==> src/rtl/mem_bus_sequencer_pkg.sv <==
// Shared definitions for the SRAM bus sequencer: mode encoding and the
// helper that sizes window index ports.
package mem_bus_sequencer_pkg;

  localparam logic [2:0] LOAD_ENC      = 3'd0;
  localparam logic [2:0] RUN_ENC       = 3'd1;
  localparam logic [2:0] HALT_WAIT_ENC = 3'd2;
  localparam logic [2:0] HALTED_ENC    = 3'd3;
  localparam logic [2:0] RESUME_ENC    = 3'd4;

  typedef enum logic [2:0] {
    LOAD      = LOAD_ENC,
    RUN       = RUN_ENC,
    HALT_WAIT = HALT_WAIT_ENC,
    HALTED    = HALTED_ENC,
    RESUME    = RESUME_ENC
  } seq_state_t;

  // A single window still needs a one-bit index port.
  function automatic int idx_width(input int n);
    return (n <= 1) ? 1 : $clog2(n);
  endfunction

endpackage

==> src/rtl/mem_bus_sequencer_mirror_window_match.sv <==
// Programmable mirror windows: snoops SRAM writes and forwards hits in any
// enabled window to the matching dual-port video RAM, one cycle later.
module mirror_window_match
  import mem_bus_sequencer_pkg::*;
#(
  parameter int ADDR_WIDTH  = 16,
  parameter int DATA_WIDTH  = 8,
  parameter int NUM_WINDOWS = 4,
  parameter int MIRROR_AW   = 11
) (
  input  logic                               clk,
  input  logic                               reset,
  input  logic [ADDR_WIDTH-1:0]              ram_addr,
  input  logic [DATA_WIDTH-1:0]              ram_din,
  input  logic                               ram_we,
  input  logic                               win_wr,
  input  logic [idx_width(NUM_WINDOWS)-1:0]  win_idx,
  input  logic [ADDR_WIDTH-1:0]              win_start,
  input  logic [ADDR_WIDTH-1:0]              win_end,
  output logic                               mirror_we,
  output logic [idx_width(NUM_WINDOWS)-1:0]  mirror_sel,
  output logic [MIRROR_AW-1:0]               mirror_addr,
  output logic [DATA_WIDTH-1:0]              mirror_din
);

  localparam int IW = idx_width(NUM_WINDOWS);

  logic [ADDR_WIDTH-1:0] win_lo [NUM_WINDOWS];
  logic [ADDR_WIDTH-1:0] win_hi [NUM_WINDOWS];
  logic [NUM_WINDOWS-1:0] hit;
  logic                  hit_any;
  logic [IW-1:0]         hit_idx;
  logic [ADDR_WIDTH-1:0] hit_base;
  logic [ADDR_WIDTH-1:0] offset;

  // An empty or inverted window (start >= end) is how a window is disabled.
  always_comb begin
    for (int i = 0; i < NUM_WINDOWS; i++) begin
      hit[i] = ram_we && (win_lo[i] < win_hi[i]) &&
               (ram_addr >= win_lo[i]) && (ram_addr < win_hi[i]);
    end
  end

  // Scanning downward leaves the lowest-index hit in place.
  always_comb begin
    hit_any  = 1'b0;
    hit_idx  = '0;
    hit_base = '0;
    for (int i = NUM_WINDOWS - 1; i >= 0; i--) begin
      if (hit[i]) begin
        hit_any  = 1'b1;
        hit_idx  = IW'(i);
        hit_base = win_lo[i];
      end
    end
    offset = ram_addr - hit_base;
  end

  always_ff @(posedge clk) begin
    if (!reset) begin
      for (int i = 0; i < NUM_WINDOWS; i++) begin
        win_lo[i] <= '0;
        win_hi[i] <= '0;
      end
      mirror_we   <= 1'b0;
      mirror_sel  <= '0;
      mirror_addr <= '0;
      mirror_din  <= '0;
    end else begin
      mirror_we <= hit_any;
      if (hit_any) begin
        mirror_sel  <= hit_idx;
        mirror_addr <= offset[MIRROR_AW-1:0];
        mirror_din  <= ram_din;
      end
      if (win_wr) begin
        win_lo[win_idx] <= win_start;
        win_hi[win_idx] <= win_end;
      end
    end
  end

endmodule

==> src/rtl/mem_bus_sequencer.sv <==
// Shared SRAM port owner: a mode FSM hands the port between the flash loader,
// the CPU and the diagnostics engine, and feeds the video RAM mirror windows.
module mem_bus_sequencer
  import mem_bus_sequencer_pkg::*;
#(
  parameter int ADDR_WIDTH  = 16,
  parameter int DATA_WIDTH  = 8,
  parameter int NUM_WINDOWS = 4,
  parameter int MIRROR_AW   = 11,
  parameter int HALT_SETTLE = 3
) (
  input  logic                               clk,
  input  logic                               reset,
  input  logic                               load_done,
  input  logic [ADDR_WIDTH-1:0]              ld_addr,
  input  logic [DATA_WIDTH-1:0]              ld_din,
  input  logic                               ld_cs,
  input  logic                               ld_we,
  input  logic [ADDR_WIDTH-1:0]              cpu_addr,
  input  logic [DATA_WIDTH-1:0]              cpu_din,
  input  logic                               cpu_cs,
  input  logic                               cpu_we,
  input  logic                               cpu_cycle_active,
  input  logic                               halt_req,
  input  logic [ADDR_WIDTH-1:0]              dg_addr,
  input  logic [DATA_WIDTH-1:0]              dg_din,
  input  logic                               dg_cs,
  input  logic                               dg_we,
  output logic [ADDR_WIDTH-1:0]              ram_addr,
  output logic [DATA_WIDTH-1:0]              ram_din,
  output logic                               ram_cs,
  output logic                               ram_we,
  output logic                               cpu_rdy,
  output logic                               halt_ack,
  output logic                               data_out_en,
  input  logic                               win_wr,
  input  logic [idx_width(NUM_WINDOWS)-1:0]  win_idx,
  input  logic [ADDR_WIDTH-1:0]              win_start,
  input  logic [ADDR_WIDTH-1:0]              win_end,
  output logic                               mirror_we,
  output logic [idx_width(NUM_WINDOWS)-1:0]  mirror_sel,
  output logic [MIRROR_AW-1:0]               mirror_addr,
  output logic [DATA_WIDTH-1:0]              mirror_din
);

  localparam int CW = $clog2(HALT_SETTLE + 1);
  localparam logic [CW-1:0] SETTLE_MAX = CW'(HALT_SETTLE);

  seq_state_t    state, next_state;
  logic [CW-1:0] settle_cnt, settle_next;

  // Status outputs are registered from next_state so they change on the
  // same edge as the mode itself.
  always_ff @(posedge clk) begin
    if (!reset) begin
      state       <= LOAD;
      settle_cnt  <= '0;
      cpu_rdy     <= 1'b0;
      halt_ack    <= 1'b0;
      data_out_en <= 1'b0;
    end else begin
      state       <= next_state;
      settle_cnt  <= settle_next;
      cpu_rdy     <= (next_state == RUN);
      halt_ack    <= (next_state == HALTED);
      data_out_en <= (next_state == RUN) || (next_state == HALT_WAIT);
    end
  end

  // Losing load_done sends every mode back to LOAD ahead of any halt request.
  always_comb begin
    next_state = state;
    case (state)
      LOAD:      if (load_done) next_state = RUN;
      RUN:       if (halt_req) next_state = HALT_WAIT;
      HALT_WAIT: begin
        if (settle_cnt == SETTLE_MAX) next_state = HALTED;
        else if (!halt_req)           next_state = RUN;
      end
      HALTED:    if (!halt_req) next_state = RESUME;
      RESUME:    next_state = RUN;
      default:   next_state = LOAD;
    endcase
    if (state != LOAD && !load_done) next_state = LOAD;

    settle_next = '0;
    if (state == HALT_WAIT && next_state == HALT_WAIT)
      settle_next = cpu_cycle_active ? '0 : settle_cnt + CW'(1);
  end

  always_comb begin
    ram_addr = cpu_addr;
    ram_din  = cpu_din;
    ram_cs   = 1'b0;
    ram_we   = 1'b0;
    case (state)
      LOAD: begin
        ram_addr = ld_addr;
        ram_din  = ld_din;
        ram_cs   = ld_cs;
        ram_we   = ld_we;
      end
      RUN, HALT_WAIT: begin
        ram_cs = cpu_cs;
        ram_we = cpu_we;
      end
      HALTED: begin
        ram_addr = dg_addr;
        ram_din  = dg_din;
        ram_cs   = dg_cs;
        ram_we   = dg_we;
      end
      default: begin
        ram_cs = 1'b0;
        ram_we = 1'b0;
      end
    endcase
  end

  mirror_window_match #(
    .ADDR_WIDTH (ADDR_WIDTH),
    .DATA_WIDTH (DATA_WIDTH),
    .NUM_WINDOWS(NUM_WINDOWS),
    .MIRROR_AW  (MIRROR_AW)
  ) u_match (
    .clk        (clk),
    .reset      (reset),
    .ram_addr   (ram_addr),
    .ram_din    (ram_din),
    .ram_we     (ram_we),
    .win_wr     (win_wr),
    .win_idx    (win_idx),
    .win_start  (win_start),
    .win_end    (win_end),
    .mirror_we  (mirror_we),
    .mirror_sel (mirror_sel),
    .mirror_addr(mirror_addr),
    .mirror_din (mirror_din)
  );

endmodule

==> config.mk <==
export PLATFORM = ihp-sg13g2
export DESIGN_NAME = mem_bus_sequencer
export DESIGN_NICKNAME = d
export VERILOG_FILES = /design/src/rtl/mem_bus_sequencer_pkg.sv /design/src/rtl/mem_bus_sequencer_mirror_window_match.sv /design/src/rtl/mem_bus_sequencer.sv
export SDC_FILE = /design/constraint.sdc
export NUM_CORES = 1
export LEC_CHECK = 0
export BUFFER_PORTS_ARGS = -buffer_cell sg13g2_buf_4
export CAP_MARGIN = 20
export CORE_MARGIN = 20
export CORE_UTILIZATION = 40
export CTS_CLUSTER_DIAMETER = 60
export CTS_CLUSTER_SIZE = 8
export DETAILED_ROUTE_END_ITERATION = 8
export PLACE_DENSITY_LB_ADDON = 0.12
export SYNTH_ARGS = -nofsm -noshare
export SYNTH_HDL_FRONTEND = slang
export SYNTH_HIERARCHICAL = 1
export SYNTH_SLANG_ARGS = --single-unit
==> constraint.sdc <==
create_clock -name clk -period 5.35 [get_ports clk]
set_input_delay 0.8025 -clock clk [delete_from_list [all_inputs] [get_ports clk]]
set_output_delay 0.8025 -clock clk [all_outputs]
set_load 0.05 [all_outputs]
**After elaboration in Yosys (flattened, before gate mapping)**

Memories as Yosys holds them, arrays and structs flattened.
Index checks and enable logic that the tools add are counted.

- Bits in registers: 30
- Bits in writable memories: 128
- Output and inout bits: 51
- Memories: 2

Memory list:

| name | words | bits a word | rd ports | clocked after memory_dff | write ports | line | text |
|---|---|---|---|---|---|---|---|
| u_match.win_hi | 4 | 16 | 4 | 0 | 4 | mem_bus_sequencer_mirror_window_match.sv:29 | `logic [ADDR_WIDTH-1:0] win_hi [NUM_WINDOWS];` |
| u_match.win_lo | 4 | 16 | 4 | 0 | 4 | mem_bus_sequencer_mirror_window_match.sv:28 | `logic [ADDR_WIDTH-1:0] win_lo [NUM_WINDOWS];` |

- $add $sub $neg: 2
- Order comparisons: 12
- Equality and inequality tests: 8
- Mux-type cells: 33
- Bitwise operators: 2
- Reductions and logical operators: 22

Operators with widths:

| kind | count |
|---|---|
| $lt 16x16->1 | 8 |
| $ge 16x16->1 | 4 |
| $mux 11 | 4 |
| $mux 16 | 2 |
| $pmux 16 s2 | 1 |
| $reduce_or 16->1 | 2 |
| $mux 3 | 6 |
| $pmux 8 s2 | 1 |
| $pmux 3 s5 | 1 |
| $logic_and 1x1->1 | 14 |
| $eq 3x2->1 const B | 4 |
| $mux 2 | 6 |
| $sub 11x11->11 | 1 |
| $mux 1 | 10 |
| $eq 3x1->1 const B | 2 |
| $pmux 1 s3 | 2 |
| $eq 3x3->1 const B | 1 |
| $logic_not 3->1 | 1 |
| $reduce_bool 3->1 | 1 |
| $reduce_or 3->1 | 1 |
| $add 2x1->2 const B | 1 |
| $eq 2x2->1 const B | 1 |
| $not 1->1 | 2 |
| $reduce_or 2->1 | 1 |
| 2 further kinds | 2 |

**Depth between registers and ports, before layout**

Gate-level depths: netlist of the first run.

- Depth after elaboration: 11
- Mapped depth: 28
- Mapped depth without buffers: 21

**Cells and area by module**

The synthesis of the first run kept the hierarchy.

By module, submodules not included:

| module | times used | cells an instance | area an instance (sq um) | sequential area each (sq um) |
|---|---|---|---|---|
| mirror_window_match | 1 | 1299 | 18310.3 | 7348.3 |
| mem_bus_sequencer | 1 | 134 | 1594.0 | 391.9 |

**Worst setup path after synthesis of the first run**

Ideal clock, no wire load.

- Path type: input -> register
- Start point: input port dg_addr[10]
- End point: register u_match.mirror_addr[10]
- Library setup time: 0.120 ns
- Data arrival time: 3.813 ns
- Data required time: 5.230 ns
- Slack: 1.418 ns
- Stages: 22
- Cell sequence: a22oi_1 > nand2_1 > buf_8 > nor2b_2 > nor4_2 > and4_1 > and3_1 > a221oi_1 > or3_1 > buf_8 > mux2_1 > a221oi_1 > buf_1 > nand4_1 > nand4_1 > o21ai_1 > a221oi_1 > nor4_2 > a221oi_1 > nor3_2 > a21o_1 > and4_1

- Word-level cells in the longest chain between the ends: 9

Ends and longest elaborated chain:

| item | line | text |
|---|---|---|
| start: declaration | mem_bus_sequencer.sv:25 | `input logic [ADDR_WIDTH-1:0] dg_addr,` |
| $pmux 16 s2 (*) | mem_bus_sequencer.sv:96 | `case (state)` |
| net ram_addr[10] | mem_bus_sequencer.sv:29 | `output logic [ADDR_WIDTH-1:0] ram_addr,` |
| $ge 16x16->1 | mem_bus_sequencer_mirror_window_match.sv:40 | `(ram_addr >= win_lo[i]) && (ram_addr < win_hi[i]);` |
| $logic_and 1x1->1 | mem_bus_sequencer_mirror_window_match.sv:39 | `hit[i] = ram_we && (win_lo[i] < win_hi[i]) &&` |
| $logic_and 1x1->1 | mem_bus_sequencer_mirror_window_match.sv:40 |  |
| $mux 11 (4 in a row) | mem_bus_sequencer_mirror_window_match.sv:50 | `if (hit[i]) begin` |
| $sub 11x11->11 | mem_bus_sequencer_mirror_window_match.sv:56 | `offset = ram_addr - hit_base;` |
| end signal: assignment | mem_bus_sequencer_mirror_window_match.sv:73 | `mirror_addr <= offset[MIRROR_AW-1:0];` |
| end: declaration | mem_bus_sequencer_mirror_window_match.sv:22 | `output logic [MIRROR_AW-1:0] mirror_addr,` |

Mark *: on every way through the listed nets, which the timed path passes. The rest lies on a longest branch.
A chain may end at the register's enable or synchronous reset.

**Worst setup path in the final report of the first run**

- Start point: register state[0]
- End point: register u_match.mirror_addr[10]

- Word-level cells in the longest chain between the ends: 11

Ends and longest elaborated chain:

| item | line | text |
|---|---|---|
| start: declaration | mem_bus_sequencer.sv:49 | `seq_state_t state, next_state;` |
| start signal: assignment | mem_bus_sequencer.sv:62 | `state <= next_state;` |
| branches (longest 11 deep; another with $ge 16x16->1) | n/a |  |

Parallel ways; which one is timed is not known.

==> out/qor.yml, run 1 <==
routing:
  route.detailed.drc: 0
  drt_first_iter_violations: 534
  wire_per_inst_um: 26.65
  finalWirelength_um: 48440
  vias: 10480
  ant_nets: 0
  drtPass1Iterations: 5
  vias_per_cell: 5.764
final_layout:
  fillers: 2961
  ff_latch_area_um2: 7740
  num-nets-final: 1936
  drive_gt1_share_pct: 13.53
  stdcell_count: 1818
  area_delta_synth_final_pct: 23.94
  antenna_cells: 0
  multi_input_area_um2: 10480
clocking:
  cts_tree: "done"
  clock_path_buffers: 3
  numCtsBuffers: 49
  clock_latency_ns: 0.38
  cts-htree-levels: 5
  cts-root-buf: "buf_8"
  cts_resized: 0
  cts_setup_buffers: 0
  hold_buffers: 0
  path_clk_slew_ns: 0.03
  cts_sinks: 158
setup_path:
  cp.arrival_ns: 5.04
  cp.required_ns: 5.61
  crit_type: "flop to flop"
  endpoint_kind: "flop"
  startpoint_type: "flop"
  cp_max_fo: 8
  r2r_slack_ns: 0.57
timing:
  fmax_mhz: 209.2
  skew_ns: 0.01128
  rsz0062_at_grt: "no"
  fin_crit_sh_pct: 89.37
  period_minus_slack_ns: 4.781
  tightestPinTransition_ns: 0.4809
  drv_fanout: 1
  hold_viol: 0
  hold_ws_ns: 0.2891
  slew_viol_final: 0
  setup_violations: 0
  maxSlewHeadroom_pct: 80.82
  fin_setup_tns_ns: 0
job:
  maxCapViolCount: 0
die:
  dieArea_um2: 69210
  die_h_um: 263.1
  initial_core_util_pct: 40.77
  taps: 0
  die_x_um: 263.1
  boundaryPins: 169
  num_rows: 58
  coreArea_um2: 48830
yosys:
  synth_ff_type: "dfrbpq_1"
  ys_types: 40
  synth_seq_area_share_pct: 38.89
  synth_area_per_cell_um2: 13.89
  ys_ff_latch: 158
  synthCells: 1433
  syn_area_um2: 19910
  ys.warnings.count: 4
  synth_area_leaders: "dfrbpq_1, nand2_1, o21ai_1, mux2_1, nor2b_1"
  synth_top_cell_by_area: "dfrbpq_1"
  yosysTopAreaCellShare_pct: 38.89
global_route:
  grt_overflow: 0
  grt_pass1_vias: 10470
  grt_pass1_wl_um: 73080
  antenna_found_initial: 0
  grt_max_degree: 17
  grt_usage_pct: 9.177
power_and_ir_drop:
  p_leak_nw: 1623
  power_density_nw_per_um2: 156.2
  peakVddDrop_mv: 3.895
hold_path:
  hp-class: "flop to flop"
placement:
  place.gp.congestion: 0.6008
  dp_hpwl_um: 40000
  dp.cells: 1767
  io_buffers: 168
run_status:
  outcome: "finished, violations left"
  violations: "fanout limit"
[sequential cells by signal, indices dropped and copies added, names as in the netlist]
name	flops
halt_ack	1
cpu_rdy	1
u_match/mirror_din	8
u_match/mirror_we	1
u_match/win_hi	64
u_match/mirror_sel	2
state	3
data_out_en	1
u_match/mirror_addr	11
settle_cnt	2
u_match/win_lo	64
[worst paths after layout]
path,depth (start not counted),end,start
min reg2reg,2,u_match/win_hi[1][3],u_match/win_hi[1][3]
max reg2reg,26,u_match/mirror_addr[10],state[0]
max,26,u_match/mirror_addr[10],state[0]
min,2,u_match/win_hi[1][3],u_match/win_hi[1][3]
[cells in the mapped netlist (all sizes together) (9+ instances only)]
library cell    n
mux2           33
dfrbpq        158
nor4           28
and2           25
nor2b          67
nand2         278
nor2           48
a221oi         30
nand4          17
buf           108
o21ai         201
nor3           29
a22oi          41
inv            87
or2             9
and4           10
xnor2          33
xor2           31
a21oi          47
nand2b         62
nand3          62
[critical path: stages (launching register included)]
cell	delay, ns
dfrbpq_1	0.22
buf_1	0.21
nand3b_1	0.17
and2_1	0.15
buf_1	0.15
buf_1	0.16
nand2_1	0.06
nand2_1	0.20
buf_1	0.21
buf_1	0.16
nand2b_1	0.10
a221oi_1	0.14
nor3_1	0.09
nor3_1	0.13
or4_1	0.17
and4_1	0.28
a21oi_2	0.16
a221oi_1	0.32
or3_1	0.16
nand4_1	0.16
o21ai_1	0.25
a221oi_1	0.17
nor4_2	0.25
a221oi_1	0.16
nor3_2	0.17
a21o_1	0.11
and4_1	0.12
[per-stage QoR]
step / area (um2) / setup slack, ns / total power, mW / util [%]
5_1_grt: 24670 / 0.1134 / 4.008 / 50.52
4_1_cts: 24670 / 0.5824 / 3.872 / 50.52
3_5_place_dp: 23160 / 0.6016 / 2.562 / 47.42
2_1_floorplan: 21040 / 1.418 / 2.322 / -
6_report: 24670 / 0.5689 / 3.854 / 50.52
3_3_place_gp: 23160 / 0.7606 / 2.554 / 47.42
[logic make-up after synthesis]
group | share of synthesized area [%]
multiplexers | 3.008
AND/OR/NAND/NOR | 28.80
flip-flops | 38.89
XOR/XNOR | 4.667
other | 0.07293
buffers and inverters | 8.405
AO/OA/AOI/OAI | 16.16
[routing by layer]
metal | global-route usage (%) | wire (um) | vias to the layer above
Metal1 | - | - | 5592
Metal2 | 20.81 | 23000 | 4675
Metal3 | 16.28 | 24200 | 212
Metal4 | 0.05031 | 1238 | 0
Metal5 | 0 | 0 | -
[power by group]
| part | total [mW] | switching [mW] | internal [mW] |
|---|---|---|---|
| combinational | 0.810 | 0.488 | 0.321 |
| clock | 1.30 | 0.413 | 0.888 |
| sequential | 1.74 | 0.0395 | 1.70 |
| total | 3.85 | 0.940 | 2.91 |
[final cells by class]
| class | instances | area share (%) |
|---|---|---|
| Clock buffer | 49 | 6.097 |
| Clock inverter | 2 | 0.04413 |
| Inverter | 87 | 2.000 |
| Multi-Input combinational cell | 1078 | 42.47 |
| Sequential cell | 158 | 31.37 |
| Tie cell | 158 | 4.648 |
| Timing Repair Buffer | 286 | 13.36 |
[cells in the final DEF, fill, tap and decap left out, types with 3 or more instances in the layout]
master,count
nand2_1,277
o21ai_1,201
buf_4,168
dfrbpq_1,158
tiehi,158
buf_1,117
inv_1,82
nor2b_1,65
nand3_1,62
nand2b_1,61
nor2_1,46
a21oi_1,45
a22oi_1,41
mux2_1,33
xnor2_1,33
buf_8,33
xor2_1,31
a221oi_1,30
nor3_1,27
and2_1,25
nor4_1,18
nand4_1,17
buf_16,16
nor4_2,10
and4_1,10
or2_1,9
or3_1,7
or4_1,6
a21o_1,6
inv_2,5
nand3b_1,4
and3_1,3
Note: power is estimated with default switching activity, not from simulation.
==> inputs of run 2 (changes only) <==
--- a/config.mk
+++ b/config.mk
@@ -9,6 +9,7 @@
 export CAP_MARGIN = 20
 export CORE_MARGIN = 20
 export CORE_UTILIZATION = 40
+export CTS_BUF_LIST = sg13g2_buf_4
 export CTS_CLUSTER_DIAMETER = 60
 export CTS_CLUSTER_SIZE = 8
 export DETAILED_ROUTE_END_ITERATION = 8
==> constraint.sdc (replaced) <==
create_clock -name clk -period 5.75 [get_ports clk]
set_input_delay 0.8625 -clock clk [delete_from_list [all_inputs] [get_ports clk]]
set_output_delay 0.8625 -clock clk [all_outputs]
set_load 0.05 [all_outputs]
==> run 2 against run 1 <==
Compared with the run above:
- the flow still finishes with violations (fanout limit)
- power down 23%
- sequential cell count unchanged
- first-iteration DRC count up 3.9%
- largest cell class unchanged
- register-to-register slack better by 0.38 ns
- utilization down 1.7 points
- largest power group unchanged
- sequential share of layout area up 1.1 points
==> out/qor.yml, run 2 (synthesis results as in run 1) <==
timing:
  drv_fanout: 1  # unchanged
  hold_ws_ns: 0.2940  # +0.004881 ns
  maxSlewHeadroom_pct: 80.87  # about the same
  fmax_mhz: 208.2  # -0.48%
  setup_violations: 0  # unchanged
  tightestPinTransition_ns: 0.4797  # -0.001209 ns
  hold_viol: 0  # unchanged
  period_minus_slack_ns: 4.804  # +0.02300 ns
  slew_viol_final: 0  # unchanged
  rsz0062_at_grt: "no"
  fin_crit_sh_pct: 83.55  # -5.8 points
  fin_setup_tns_ns: 0  # unchanged
  skew_ns: 0.01272  # +0.001436 ns
placement:
  io_buffers: 168  # unchanged
  place.gp.congestion: 0.6073  # +1.1%
  dp_hpwl_um: 39770  # -0.57%
  dp.cells: 1764  # -0.17%
final_layout:
  num-nets-final: 1933  # -0.15%
  ff_latch_area_um2: 7740  # unchanged
  final_util_pct: 48.86  # -1.7 points
  layout_commonest_cell: "nand2_1"
  reg_top3: "u_match/win_hi x64, u_match/win_lo x64, u_match/mirror_addr x11"
  antenna_cells: 0  # unchanged
  multi_input_area_um2: 10480  # unchanged
  stdcell_count: 1815  # -0.17%
  drive_gt1_share_pct: 13.55  # +0.022 points
  fillers: 2963  # +0.068%
  area_delta_synth_final_pct: 19.84
  final_cell_mix: "nand2_1, buf_4, o21ai_1"
global_route:
  grt_max_degree: 17  # unchanged
  grt_pass1_vias: 10400  # -0.67%
  grt_usage_pct: 9.065  # -0.11 points
  antenna_found_initial: 0  # unchanged
  grt_pass1_wl_um: 72550  # -0.73%
  grt_overflow: 0  # unchanged
run_status:
  outcome: "finished, violations left"
  violations: "fanout limit"
die:
  die_x_um: 263.1  # unchanged
  initial_core_util_pct: 40.77  # unchanged
  boundaryPins: 169  # unchanged
  dieArea_um2: 69210  # unchanged
  num_rows: 58  # unchanged
  taps: 0  # unchanged
  die_h_um: 263.1  # unchanged
  coreArea_um2: 48830  # unchanged
power_and_ir_drop:
  p_sw_share_pct: 26.40  # +2.0 points
  power_density_nw_per_um2: 124.8  # -20%
  power_frac_comb_pct: 25.2  # +4.2 points
  p_int_mw: 2.189  # -25%
  peakVddDrop_mv: 2.956  # -24%
  p_switching_uw: 785.8  # -16%
  clockPowerShare_pct: 20.5  # -13 points
  total_power_mw: 2.977  # -23%
  p_leak_nw: 1662  # +2.4%
  pwr-share-seq_pct: 54.3  # +9.1 points
hold_path:
  min_from: "u_match/win_hi[2][4]"
  min_to: "u_match/win_hi[2][4]"
  hp-class: "flop to flop"
  whs_path_depth: 2  # unchanged
clocking:
  cts_sinks: 158  # unchanged
  cts-root-buf: "buf_4"
  cts_resized: 0  # unchanged
  cts-htree-levels: 5  # unchanged
  path_clk_slew_ns: 0.04  # about the same
  numCtsBuffers: 49  # unchanged
  clock_latency_ns: 0.40  # +0.02 ns
  hold_buffers: 0  # unchanged
  cts_tree: "done"
  cts_setup_buffers: 0  # unchanged
  clock_path_buffers: 3  # unchanged
setup_path:
  crit_path_frequent_cell: "buf_1"
  ff2ff_path_depth: 27  # +3.8%
  r2r_slack_ns: 0.95  # +0.38 ns
  startpoint_type: "flop"
  slowest_stage: "a221oi_1"
  max_stage_delay_ns: 0.36  # +0.04 ns
  cp-startpoint: "state[1]"
  cp.required_ns: 6.03  # +0.42 ns
  cp_max_fo: 8  # unchanged
  r2r_start: "state[1]"
  endpoint_kind: "flop"
  crit_type: "flop to flop"
  cp.arrival_ns: 5.08  # +0.04 ns
  r2r_end: "u_match/mirror_addr[10]"
routing:
  wire_per_inst_um: 26.56  # -0.31%
  route.detailed.drc: 0  # unchanged
  vias_per_cell: 5.736  # -0.49%
  vias: 10410  # -0.66%
  ant_nets: 0  # unchanged
  finalWirelength_um: 48210  # -0.48%
  drtPass1Iterations: 4  # -1
  drt_first_iter_violations: 555  # +3.9%
job:
  maxCapViolCount: 0  # unchanged
-- run 2: cell count changes in the layout (fill, tap and decap cells not counted), sizes merged --
cell  delta
buf      -3
-- run 2: worst max-delay path: cells and delay by family, from the launching register on --
| kind | cells | cell delay [ns] |
|---|---|---|
| AO/OA/AOI/OAI | 9 | 1.60 |
| buffers and inverters | 7 | 1.26 |
| flip-flops | 1 | 0.18 |
| AND/OR/NAND/NOR | 11 | 1.65 |
-- run 2: worst max-delay path by stage --
stage / depth (start not counted) / endpoint
floorplan: 22 / u_match/mirror_addr[10]
global placement: 27 / u_match/mirror_addr[10]
detailed placement: 27 / u_match/mirror_addr[10]
CTS: 27 / u_match/mirror_addr[10]
global route: 27 / u_match/mirror_addr[10]
finish: 27 / u_match/mirror_addr[10]
-- run 2: per-stage QoR --
| stage | area (um2) | setup slack [ns] |
|---|---|---|
| 3_3_place_gp | 23130 | 1.182 |
| 2_1_floorplan | 21040 | 1.758 |
| 5_1_grt | 23860 | 0.4440 |
| 3_5_place_dp | 23130 | 0.9462 |
| 6_report | 23860 | 0.9459 |
| 4_1_cts | 23860 | 0.9190 |
-- run 2: cell type report --
class	instances	share of cell area, %
tie cells	158	4.807
flip-flops and latches	158	32.45
multi-input cells	1078	43.92
clock inverters	2	0.04563
inverters	87	2.069
clock buffers	49	2.981
repair buffers	283	13.73
-- run 2: power groups by stage --
stage | Sequential [mW] | Combinational [mW] | Clock, mW
after CTS | 1.62 | 0.750 | 0.626
after detailed placement | 1.63 | 0.747 | 0
after floorplan | 1.67 | 0.485 | 0
final | 1.61 | 0.750 | 0.611
after global placement | 1.63 | 0.742 | 0
after global routing | 1.62 | 0.818 | 0.673
-- run 2: per-layer routing --
layer   track usage [%]  wire length, um
Metal5                0                0
Metal4           0.1698             1244
Metal3            16.02            24150
Metal2            20.50            22820
